**src/rtl/node_ram_arbiter.sv**
```systemverilog
// node_ram_arbiter: shares one 2-cycle-latency RAM port between three
// requesters (0=build, 1=search, 2=display). Round-robin arbitration with an
// optional lock so a requester can chain up to four accesses (read-modify-write).
//
// Handshake: a requester raises req[i] and holds addr/we/wdata stable while
// gnt[i] is high. The access is committed once gnt[i] rises; dropping req
// afterwards does not abort it. done[i] pulses for one cycle when the access
// completes, and rdata carries the read word in that same cycle. Holding
// lock[i] and req[i] during the done cycle chains another access without
// releasing gnt[i].
module node_ram_arbiter (
  input  logic        clk,
  input  logic        program_reset,
  input  logic [2:0]  req,
  input  logic [2:0]  lock,
  input  logic [2:0]  we,
  input  logic [23:0] addr,
  input  logic [47:0] wdata,
  input  logic [15:0] ram_q,
  output logic [2:0]  gnt,
  output logic [2:0]  done,
  output logic [15:0] rdata,
  output logic [7:0]  ram_addr,
  output logic [15:0] ram_wdata,
  output logic        ram_we,
  output logic        busy,
  output logic [1:0]  current_state
);

  localparam logic [1:0] S_IDLE   = 2'd0;
  localparam logic [1:0] S_ACCESS = 2'd1;
  localparam logic [1:0] S_WAIT   = 2'd2;
  localparam logic [1:0] S_DONE   = 2'd3;

  logic [1:0] r_state;
  logic [1:0] r_owner;
  logic [1:0] r_last_owner;
  logic [1:0] r_lock_cnt;

  logic [1:0]  w_cand0;
  logic [1:0]  w_cand1;
  logic [1:0]  w_cand2;
  logic [1:0]  w_next_owner;
  logic [2:0]  w_owner_oh;
  logic        w_own_req;
  logic        w_own_lock;
  logic        w_own_we;
  logic [7:0]  w_own_addr;
  logic [15:0] w_own_wdata;

  // Round-robin search order: the requester after last_owner comes first.
  always_comb begin
    w_cand0      = (r_last_owner == 2'd2) ? 2'd0 : r_last_owner + 2'd1;
    w_cand1      = (w_cand0 == 2'd2) ? 2'd0 : w_cand0 + 2'd1;
    w_cand2      = (w_cand1 == 2'd2) ? 2'd0 : w_cand1 + 2'd1;
    w_next_owner = w_cand2;
    if (req[w_cand0])      w_next_owner = w_cand0;
    else if (req[w_cand1]) w_next_owner = w_cand1;
  end

  // Select the current owner's request signals; inputs of others are ignored.
  always_comb begin
    w_own_req   = req[0];
    w_own_lock  = lock[0];
    w_own_we    = we[0];
    w_own_addr  = addr[7:0];
    w_own_wdata = wdata[15:0];
    w_owner_oh  = 3'b001;
    case (r_owner)
      2'd1: begin
        w_own_req   = req[1];
        w_own_lock  = lock[1];
        w_own_we    = we[1];
        w_own_addr  = addr[15:8];
        w_own_wdata = wdata[31:16];
        w_owner_oh  = 3'b010;
      end
      2'd2: begin
        w_own_req   = req[2];
        w_own_lock  = lock[2];
        w_own_we    = we[2];
        w_own_addr  = addr[23:16];
        w_own_wdata = wdata[47:32];
        w_owner_oh  = 3'b100;
      end
      default: ;
    endcase
  end

  // Arbitration FSM: IDLE -> ACCESS -> WAIT -> DONE, with locked chaining.
  always_ff @(posedge clk) begin
    if (program_reset) begin
      r_state      <= S_IDLE;
      r_owner      <= 2'd0;
      r_last_owner <= 2'd2;
      r_lock_cnt   <= 2'd0;
    end else begin
      case (r_state)
        S_IDLE: begin
          if (|req) begin
            r_owner <= w_next_owner;
            r_state <= S_ACCESS;
          end
        end
        S_ACCESS: r_state <= S_WAIT;
        S_WAIT:   r_state <= S_DONE;
        default: begin
          r_last_owner <= r_owner;
          if (w_own_lock && w_own_req && (r_lock_cnt != 2'd3)) begin
            r_state    <= S_ACCESS;
            r_lock_cnt <= r_lock_cnt + 2'd1;
          end else begin
            r_state    <= S_IDLE;
            r_lock_cnt <= 2'd0;
          end
        end
      endcase
    end
  end

  // Outputs decoded from state; RAM bus is zeroed whenever it is not in use.
  always_comb begin
    busy          = (r_state != S_IDLE);
    gnt           = busy ? w_owner_oh : 3'b000;
    done          = (r_state == S_DONE) ? w_owner_oh : 3'b000;
    rdata         = (r_state == S_DONE) ? ram_q : 16'h0000;
    ram_we        = (r_state == S_ACCESS) && w_own_we;
    ram_addr      = (r_state == S_ACCESS) ? w_own_addr : 8'h00;
    ram_wdata     = (r_state == S_ACCESS) ? w_own_wdata : 16'h0000;
    current_state = r_state;
  end

endmodule

```
**config.mk**
```make
export PLATFORM = asap7
export DESIGN_NAME = node_ram_arbiter
export DESIGN_NICKNAME = d
export VERILOG_FILES = /design/src/rtl/node_ram_arbiter.sv
export SDC_FILE = /design/constraint.sdc
export NUM_CORES = 1
export LEC_CHECK = 0
export BUFFER_PORTS_ARGS = -buffer_cell BUFx2_ASAP7_75t_R
export CORE_UTILIZATION = 31
export CORNER = TC
export DETAILED_ROUTE_END_ITERATION = 6
export PLACE_DENSITY = 0.66
export SLEW_MARGIN = 20
export SYNTH_ARGS = -nofsm -noshare
export SYNTH_HDL_FRONTEND = slang
export SYNTH_SLANG_ARGS = --single-unit
```
**constraint.sdc**
```tcl
# times in ps, capacitances in fF
create_clock -name clk -period 220 [get_ports clk]
set_input_delay 33 -clock clk [delete_from_list [all_inputs] [get_ports clk]]
set_output_delay 33 -clock clk [all_outputs]
set_load 1 [all_outputs]
```
==> out/results.ini, run 1 <==
[placement]
place_area_um2 = 37.81
place_hpwl_um = 631.6
post-place-ws_ps = -41.12
gp_congestion = 0.5183
portBuffers = 148

[synthesis]
postSynthAreaPerCell_um2 = 0.09752
yosysUniqueCellTypes = 21
yosys-top-cells-area = AND2x2 25%, AO21x1 19%, OA211x2 13%
synth_seq_cells = 8
ys_seq_area_frac = 0.09417
syn_inst = 254
yosysMostFrequentCell = AND2x2
yosysTopAreaCell = AND2x2
synth_top_cells_by_count = 71 x AND2x2, 53 x AO21x1, 27 x OA211x2, 26 x OR2x2, 15 x BUFx2
syn-cell-area_um2 = 24.77
synth_nets = 353
ys_warn_count = 1
synth_async_sr_flop_share = 0
synth_top_flop_cell = DFFHQNx1
yosysTopAreaCellShare = 0.2507

[cells_and_area]
n_fill_cell = 432
drive_gt1_frac = 0.7590
antennaDiodeCount = 0
utilization = 0.5572
final_cell_area_um2 = 42.89
area_delta_synth_final_pct = 73.16
fin_nets = 515

[power]
p_clk_frac = 0.074
finalPower_uw = 466.2
seq_power_share = 0.119
p_per_area_mw_per_mm2 = 10870
combPwrFrac = 0.807
irDropWorstVdd_v = 0.003084
leakagePower_nw = 50.47
net-switching-power_uw = 165.7
swShare = 0.3554
power.internal_uw = 300.5

[drt]
wirelength_um = 841
drtAntennaViolNets = 0
route.detailed.drc = 0
num_vias = 2852
firstDrtPassIters = 4
wl_per_cell_um = 1.756
drt-vias-per-instance = 5.954
drt_iter0_markers = 74

[setup_path]
crit_chain = BUFx6f > BUFx6f > AND2x2 > AO21x1 > OR2x2 > OA211x2 > BUFx3
cp-end-kind = output port
slowest_stage = DFFHQNx2
critical_path_class = flop to output port
cp.arrival_ps = 267
critPathMaxStageDelay_ps = 60
crit_top_cell = BUFx6f
startpoint_type = flop
cp.required_ps = 187
cp_max_fo = 8

[sta]
maxSlewViolCount = 0
worstMarginPinSlew_ps = 80.71
maxSlewHeadroom = 0.7478
final-setup-viol-count = 50
worst_slack_ps = -80.33
hold_viol = 0
rsz0062_at_grt = yes
period_share = 1.365
fmax_mhz = 3330
fin_crit_ps = 300.3
clock_skew_ps = 2.837

[global_route]
grt_pass1_vias = 3025
grt.total_usage = 0.08593
grt_max_degree = 27
grt_pass1_wl_um = 1366
gr-total-overflow = 0

[floorplanning]
top_level_ports = 149
die_x_um = 10.94
start_util = 0.3218
die_h_um = 10.94
coreArea_um2 = 76.98
die-area_um2 = 119.7
core.rowCount = 32

[cts]
cts_tree = built
clk_pin_slew_worst_paths_ps = 18
clockBufferDepth = 2
cts.sinks = 8
htree_levels = 1
root_buffer = BUFx2
insertion_delay_ps = 39
cts-hold-fix-buffers = 0
cts-buffers-inserted = 3

[flow_run]
drv_cap = 0

[status]
violations = negative setup slack
status = finished, violations left

[hold_path]
hp-class = input pin to flop

power groups by stage:
stage | clock network, mW | registers, mW | logic [mW]
finish | 0.0344 | 0.0555 | 0.376
global placement | 0 | 0.0582 | 0.317
global route | 0.0363 | 0.0557 | 0.394
detailed placement | 0 | 0.0583 | 0.320
floorplan | 0 | 0.0590 | 0.224
CTS | 0.0342 | 0.0555 | 0.365
layout make-up:
class	count	area, µm²	share of cell area
Multi-Input combinational cell	212	21.52	0.5017
Timing Repair Buffer	180	16.30	0.3800
Sequential cell	8	2.347	0.05472
Tap cell	64	1.866	0.04351
Inverter	11	0.5686	0.01326
Clock buffer	4	0.2916	0.006798
cells in the final DEF (no fill, tap or decap), drive strengths merged, types with 5 or more instances in the layout:
cell type	n
AND2	71
DFFHQN	8
AOI211	5
OR2	26
BUF	184
INV	11
AND3	9
OA211	27
NAND2	7
AO21	53
logic make-up after synthesis:
family,share of synthesized area
flip-flops,0.09417
AO/OA/AOI/OAI,0.3814
AND/OR/NAND/NOR,0.4285
buffers and inverters,0.09594
routing by layer:
layer | global-route usage | share of wire | vias up | wire, µm
M3 | 0.1753 | 0.46 | 193 | 387
M4 | 0.02858 | 0.082 | 103 | 69
M1 | - | - | 1191 | -
M7 | 0 | 0 | - | 0
M2 | 0.1593 | 0.34 | 1365 | 283
M6 | 0 | 0 | 0 | 0
M5 | 0.05659 | 0.12 | 0 | 100
state kept, by name, indices dropped and copies added, names as in the netlist:
name	cells
r_owner	2
r_lock_cnt	2
current_state	2
r_last_owner	2
stage by stage:
step	instances	hold slack, ps	setup TNS (ps)
6_report	479	16.46	-2549
5_1_grt	479	17.83	-2897
4_1_cts	478	17.11	-2537
3_5_place_dp	463	61.35	-1027
3_3_place_gp	463	61.00	-970.9
2_1_floorplan	254	54.68	-207.7
repair_timing:
item | CTS | global route
resized for setup | 83 | 20
gates cloned | 5 | 0
pin swaps | 21 | 19
setup endpoints to repair | 50 | 51
setup buffers | 6 | 2
worst paths after layout:
path	startpoint	slack, ps	cells past startpoint	to
setup / recovery	r_owner[1]	-80	7	ram_wdata[8]
hold / removal	program_reset	16	2	r_lock_cnt[0]
setup reg to reg	r_owner[1]	-10	7	r_lock_cnt[0]
hold reg to reg	r_last_owner[1]	80	2	r_last_owner[1]
critical path: cells and delay by family (launching register included):
kind / cells / cell delay (ps)
buffers and inverters: 3 / 69
AOI/OAI and AO/OA: 2 / 56
and+or+nand+nor: 2 / 42
DFF: 1 / 60
Note: power is estimated with default switching activity, not from simulation.
==> run 2, diff against run 1 <==
==> constraint.sdc (replaced) <==
# times in ps, capacitances in fF
create_clock -name clk -period 220 [get_ports clk]
set_input_delay 33 -clock clk [delete_from_list [all_inputs] [get_ports clk]]
set_output_delay 33 -clock clk [all_outputs]
set_load 0.5 [all_outputs]
==> out/results.ini, run 2 (synthesis results as in run 1) <==
[status]
status = finished, violations left
violations = negative setup slack

[sta]
final-setup-viol-count = 50  ; unchanged
rsz0062_at_grt = yes
clock_skew_ps = 3.297  ; +0.4594 ps
holdWs_ps = 16.17  ; -0.2925 ps
hold_viol = 0  ; unchanged
period_share = 1.373  ; +0.007580
maxSlewViolCount = 0  ; unchanged
fmax_mhz = 3311  ; -0.55%
maxSlewHeadroom = 0.7456  ; -0.002190
finalSetupTns_ps = -2718  ; -169.1 ps
worstMarginPinSlew_ps = 81.41  ; +0.7008 ps
fin_crit_ps = 302.0  ; +1.668 ps
worst_slack_ps = -82.00  ; -1.668 ps

[setup_path]
cp.arrival_ps = 269  ; +2 ps
startpoint_type = flop
cp-end-kind = output port
cp_max_fo = 7  ; -1
critical_path_class = flop to output port
cp.required_ps = 187  ; about the same

[global_route]
grt_max_degree = 27  ; unchanged
grt.total_usage = 0.08785  ; +0.001926
gr-total-overflow = 0  ; unchanged
grt_pass1_vias = 2977  ; -1.6%
grt_pass1_wl_um = 1377  ; +0.81%

[cells_and_area]
multi_input_area_um2 = 21.93  ; +1.9%
fin_nets = 525  ; +1.9%
n_fill_cell = 428  ; -0.93%
area_delta_synth_final_pct = 80.40
antennaDiodeCount = 0  ; unchanged
ff_latch_area_um2 = 2.347  ; unchanged
final_cell_area_um2 = 44.69  ; +4.2%
final_cell_mix = 111 x BUFx2, 53 x AO21x1, 47 x BUFx3
drive_gt1_frac = 0.7647  ; +0.005670
layout_commonest_cell = BUFx2

[drt]
route.detailed.drc = 0  ; unchanged
drtAntennaViolNets = 0  ; unchanged
firstDrtPassIters = 3  ; -1
drt-vias-per-instance = 6.082  ; +2.1%
wirelength_um = 888  ; +5.6%
drt_iter0_markers = 35  ; -53%
wl_per_cell_um = 1.816  ; +3.4%
num_vias = 2974  ; +4.3%

[power]
p_clk_frac = 0.070  ; -0.004
seq_power_share = 0.115  ; -0.004
swShare = 0.3420  ; -0.01340
net-switching-power_uw = 167.3  ; +0.98%
p_per_area_mw_per_mm2 = 10950  ; +0.72%
finalPower_uw = 489.2  ; +4.9%
irDropWorstVdd_v = 0.002771  ; -10%
power.internal_uw = 321.9  ; +7.1%
combPwrFrac = 0.816  ; +0.009
leakagePower_nw = 53.94  ; +6.9%

[floorplanning]
die-area_um2 = 119.7  ; unchanged
coreArea_um2 = 76.98  ; unchanged
start_util = 0.3218  ; unchanged
core.rowCount = 32  ; unchanged
top_level_ports = 149  ; unchanged
die_h_um = 10.94  ; unchanged
die_x_um = 10.94  ; unchanged

[placement]
place_area_um2 = 37.95  ; +0.39%
place_hpwl_um = 633.2  ; +0.25%
gp_congestion = 0.5072  ; -2.1%
portBuffers = 148  ; unchanged

[cts]
cts-hold-fix-buffers = 0  ; unchanged
clockBufferDepth = 2  ; unchanged
cts-buffers-inserted = 3  ; unchanged
root_buffer = BUFx2
insertion_delay_ps = 39  ; about the same
cts.sinks = 8  ; unchanged
clk_pin_slew_worst_paths_ps = 18  ; about the same
cts_tree = built
htree_levels = 1  ; unchanged

[hold_path]
hp-class = input pin to flop

[flow_run]
drv_cap = 0  ; unchanged

run 2: cell types whose count changed in the layout (fill, tap and decap cells not counted), sizes merged:
| cell | delta |
|---|---|
| BUF | +10 |
run 2: final timing paths:
path | start | to | slack, ps | depth (start not counted)
worst min-delay path | program_reset | r_lock_cnt[0] | 16 | 2
worst min register to register | r_last_owner[1] | r_last_owner[1] | 80 | 2
worst max-delay path | r_owner[1] | ram_addr[4] | -82 | 7
worst max register to register | r_owner[1] | r_lock_cnt[0] | -46 | 8
run 2: metal layers:
metal  GRT usage  up-vias  wire length (µm)
M7             0        -                 0
M6             0        0                 0
M5       0.05659        0                98
M4       0.02293      101                64
M3        0.1799      218               415
M2        0.1689     1444               309
M1             -     1211                 -
run 2: worst max-delay path, stage by stage, from the launching register on:
cell	delay [ps]
DFFHQNx2	65
BUFx6f	28
BUFx12f	20
AND2x4	18
AO21x1	21
OR2x2	22
OA211x2	37
BUFx3	19
run 2: layout make-up:
class,count,share of cell area
Multi-Input combinational cell,212,0.4907
Sequential cell,8,0.05253
Tap cell,64,0.04176
Clock buffer,4,0.006525
Timing Repair Buffer,190,0.3964
Inverter,11,0.01207
run 2: power groups by stage:
stage          registers, mW  clock network [mW]  logic [mW]
2_1_floorplan         0.0590                   0       0.217
3_3_place_gp          0.0582                   0       0.313
3_5_place_dp          0.0583                   0       0.315
4_1_cts               0.0560              0.0345       0.392
5_1_grt               0.0563              0.0372       0.415
6_report              0.0561              0.0341       0.399
run 2: timing repair:
item / 4_1_cts / 5_1_grt
hold endpoints to repair: 0 / 0
endpoints found under the setup margin: 50 / 51
resized for setup: 117 / 3
gates cloned: 6 / 1
setup buffers: 11 / 3
pin swaps: 27 / 22
run 2: per-stage QoR:
stage | util | cells | setup slack, ps
CTS | 0.5739 | 485 | -80.56
global route | 0.5805 | 489 | -88.91
floorplan | - | 254 | -7.169
detailed placement | 0.4930 | 464 | -39.69
global placement | 0.4930 | 464 | -38.28
finish | 0.5805 | 489 | -82.00
==> run 3, diff against run 2 <==
Settings changed: GPL_TIMING_DRIVEN from default to 0.
==> out/results.ini, run 3 (synthesis results as in run 1) <==
[status]
status = finished, violations left
violations = negative setup slack

[setup_path]
critical_path_class = flop to output port
cp-end-kind = output port
startpoint_type = flop
reg2reg_depth = 7  ; -1
cp.required_ps = 187  ; about the same
cp.arrival_ps = 263  ; -6 ps
reg2reg_slack_ps = -25  ; +22 ps
cp_max_fo = 7  ; unchanged

[cells_and_area]
final_cell_mix = 116 x BUFx2, 53 x AO21x1, 48 x AND2x2
ff_latch_area_um2 = 2.347  ; unchanged
area_delta_synth_final_pct = 74.05
fin_nets = 518  ; -1.3%
antennaDiodeCount = 0  ; unchanged
drive_gt1_frac = 0.7626  ; -0.002116
multi_input_area_um2 = 21.52  ; -1.9%
n_fill_cell = 460  ; +7.5%
layout_commonest_cell = BUFx2

[drt]
drt_iter0_markers = 40  ; +14%
firstDrtPassIters = 2  ; -1
num_vias = 2967  ; -0.24%
wl_per_cell_um = 1.852  ; +2.0%
wirelength_um = 891  ; +0.34%
drtAntennaViolNets = 0  ; unchanged
route.detailed.drc = 0  ; unchanged
drt-vias-per-instance = 6.168  ; +1.4%

[hold_path]
hp-class = input pin to flop
whs_path_depth = 2  ; unchanged

[floorplanning]
start_util = 0.3218  ; unchanged
top_level_ports = 149  ; unchanged
coreArea_um2 = 76.98  ; unchanged
die-area_um2 = 119.7  ; unchanged
core.rowCount = 32  ; unchanged
die_x_um = 10.94  ; unchanged
die_h_um = 10.94  ; unchanged

[sta]
rsz0062_at_grt = yes
maxSlewHeadroom = 0.8162  ; +0.07056
holdWs_ps = 20.10  ; +3.929 ps
worstMarginPinSlew_ps = 58.83  ; -22.58 ps
clock_skew_ps = 1.841  ; -1.456 ps
maxSlewViolCount = 0  ; unchanged
worst_slack_ps = -75.89  ; +6.112 ps
fmax_mhz = 3380  ; +2.1%
period_share = 1.345  ; -0.02778
fin_crit_ps = 295.9  ; -6.112 ps
hold_viol = 0  ; unchanged
final-setup-viol-count = 50  ; unchanged

[cts]
cts_tree = built
cts-hold-fix-buffers = 0  ; unchanged
cts.sinks = 8  ; unchanged
cts-buffers-inserted = 3  ; unchanged
root_buffer = BUFx2
insertion_delay_ps = 38  ; -2 ps
htree_levels = 1  ; unchanged
clockBufferDepth = 2  ; unchanged
clk_pin_slew_worst_paths_ps = 15  ; -3 ps

[global_route]
grt_max_degree = 11  ; -59%
m4_usage = 0.03157  ; +0.008641
grt_pass1_wl_um = 1246  ; -9.5%
gr-total-overflow = 0  ; unchanged
use_m3 = 0.1524  ; -0.02752
busiest_layer = M3
grt_pass1_vias = 2876  ; -3.4%
grt.total_usage = 0.07849  ; -0.009358
m2_usage = 0.1508  ; -0.01808

[power]
irDropWorstVdd_v = 0.002487  ; -10%
p_per_area_mw_per_mm2 = 10610  ; -3.1%
leakagePower_nw = 50.99  ; -5.5%

[placement]
portBuffers = 147  ; -0.68%
post-place-ws_ps = -42.36  ; -2.675 ps
place_hpwl_um = 662.7  ; +4.7%
gp_congestion = 0.5294  ; +4.4%

[flow_run]
drv_cap = 0  ; unchanged

run 3: changes by cell type in the layout (fill, tap and decap cells not counted):
| cell | change |
|---|---|
| BUFx3 | -12 |
| AND2x2 | +8 |
| AND2x4 | -8 |
| BUFx2 | +5 |
| BUFx12f | -3 |
| BUFx6f | +2 |
| INVx2 | -1 |
| INVx3 | +1 |
| NAND2x1 | -1 |
| NAND2x2 | +1 |
run 3: power by group:
group	switching, mW	internal, mW	total [mW]
registers	0.00510	0.0517	0.0568
clock network	0.0140	0.0139	0.0279
logic	0.141	0.231	0.373
run 3: cell type report:
| cell class | instances | area share |
|---|---|---|
| tap | 64 | 0.04329 |
| clock buffer | 3 | 0.005073 |
| inverter | 11 | 0.01285 |
| multi-input combinational | 212 | 0.4992 |
| sequential | 8 | 0.05445 |
| timing repair buffer | 160 | 0.3209 |
| buffer | 23 | 0.06425 |
run 3: metrics by stage:
step | setup TNS, ps | instances | util | power (mW) | area [µm²]
3_3_place_gp | -1081 | 465 | 0.4867 | 0.3650 | 37.47
2_1_floorplan | -172.9 | 254 | - | 0.2760 | 24.89
4_1_cts | -2419 | 474 | 0.5059 | 0.4152 | 38.94
3_5_place_dp | -1102 | 465 | 0.4867 | 0.3672 | 37.47
6_report | -2441 | 481 | 0.5600 | 0.4576 | 43.11
5_1_grt | -2782 | 481 | 0.5600 | 0.4771 | 43.11
run 3: routing by layer:
metal	up-vias	wire length (µm)
M6	0	0
M3	211	415
M1	1196	-
M4	101	81
M5	0	91
M7	-	0
M2	1459	303
run 3: timing repair:
action,in CTS,in global routing
cloned,1,5
gates resized for setup,30,91
pin swaps,4,25
setup buffers,5,3
endpoints found under the setup margin,50,51
run 3: path summary, 6_finish.rpt:
kind,to,from
setup reg to reg,r_lock_cnt[0],r_owner[1]
setup / recovery,ram_wdata[14],r_owner[1]
hold reg to reg,current_state[0],current_state[0]
hold / removal,r_lock_cnt[0],program_reset
run 3: critical path: stages (launching register included):
cell	delay (ps)
DFFHQNx2	59
BUFx6f	27
BUFx6f	22
AND2x2	20
AO21x1	21
OR2x2	21
OA211x2	34
BUFx2	20
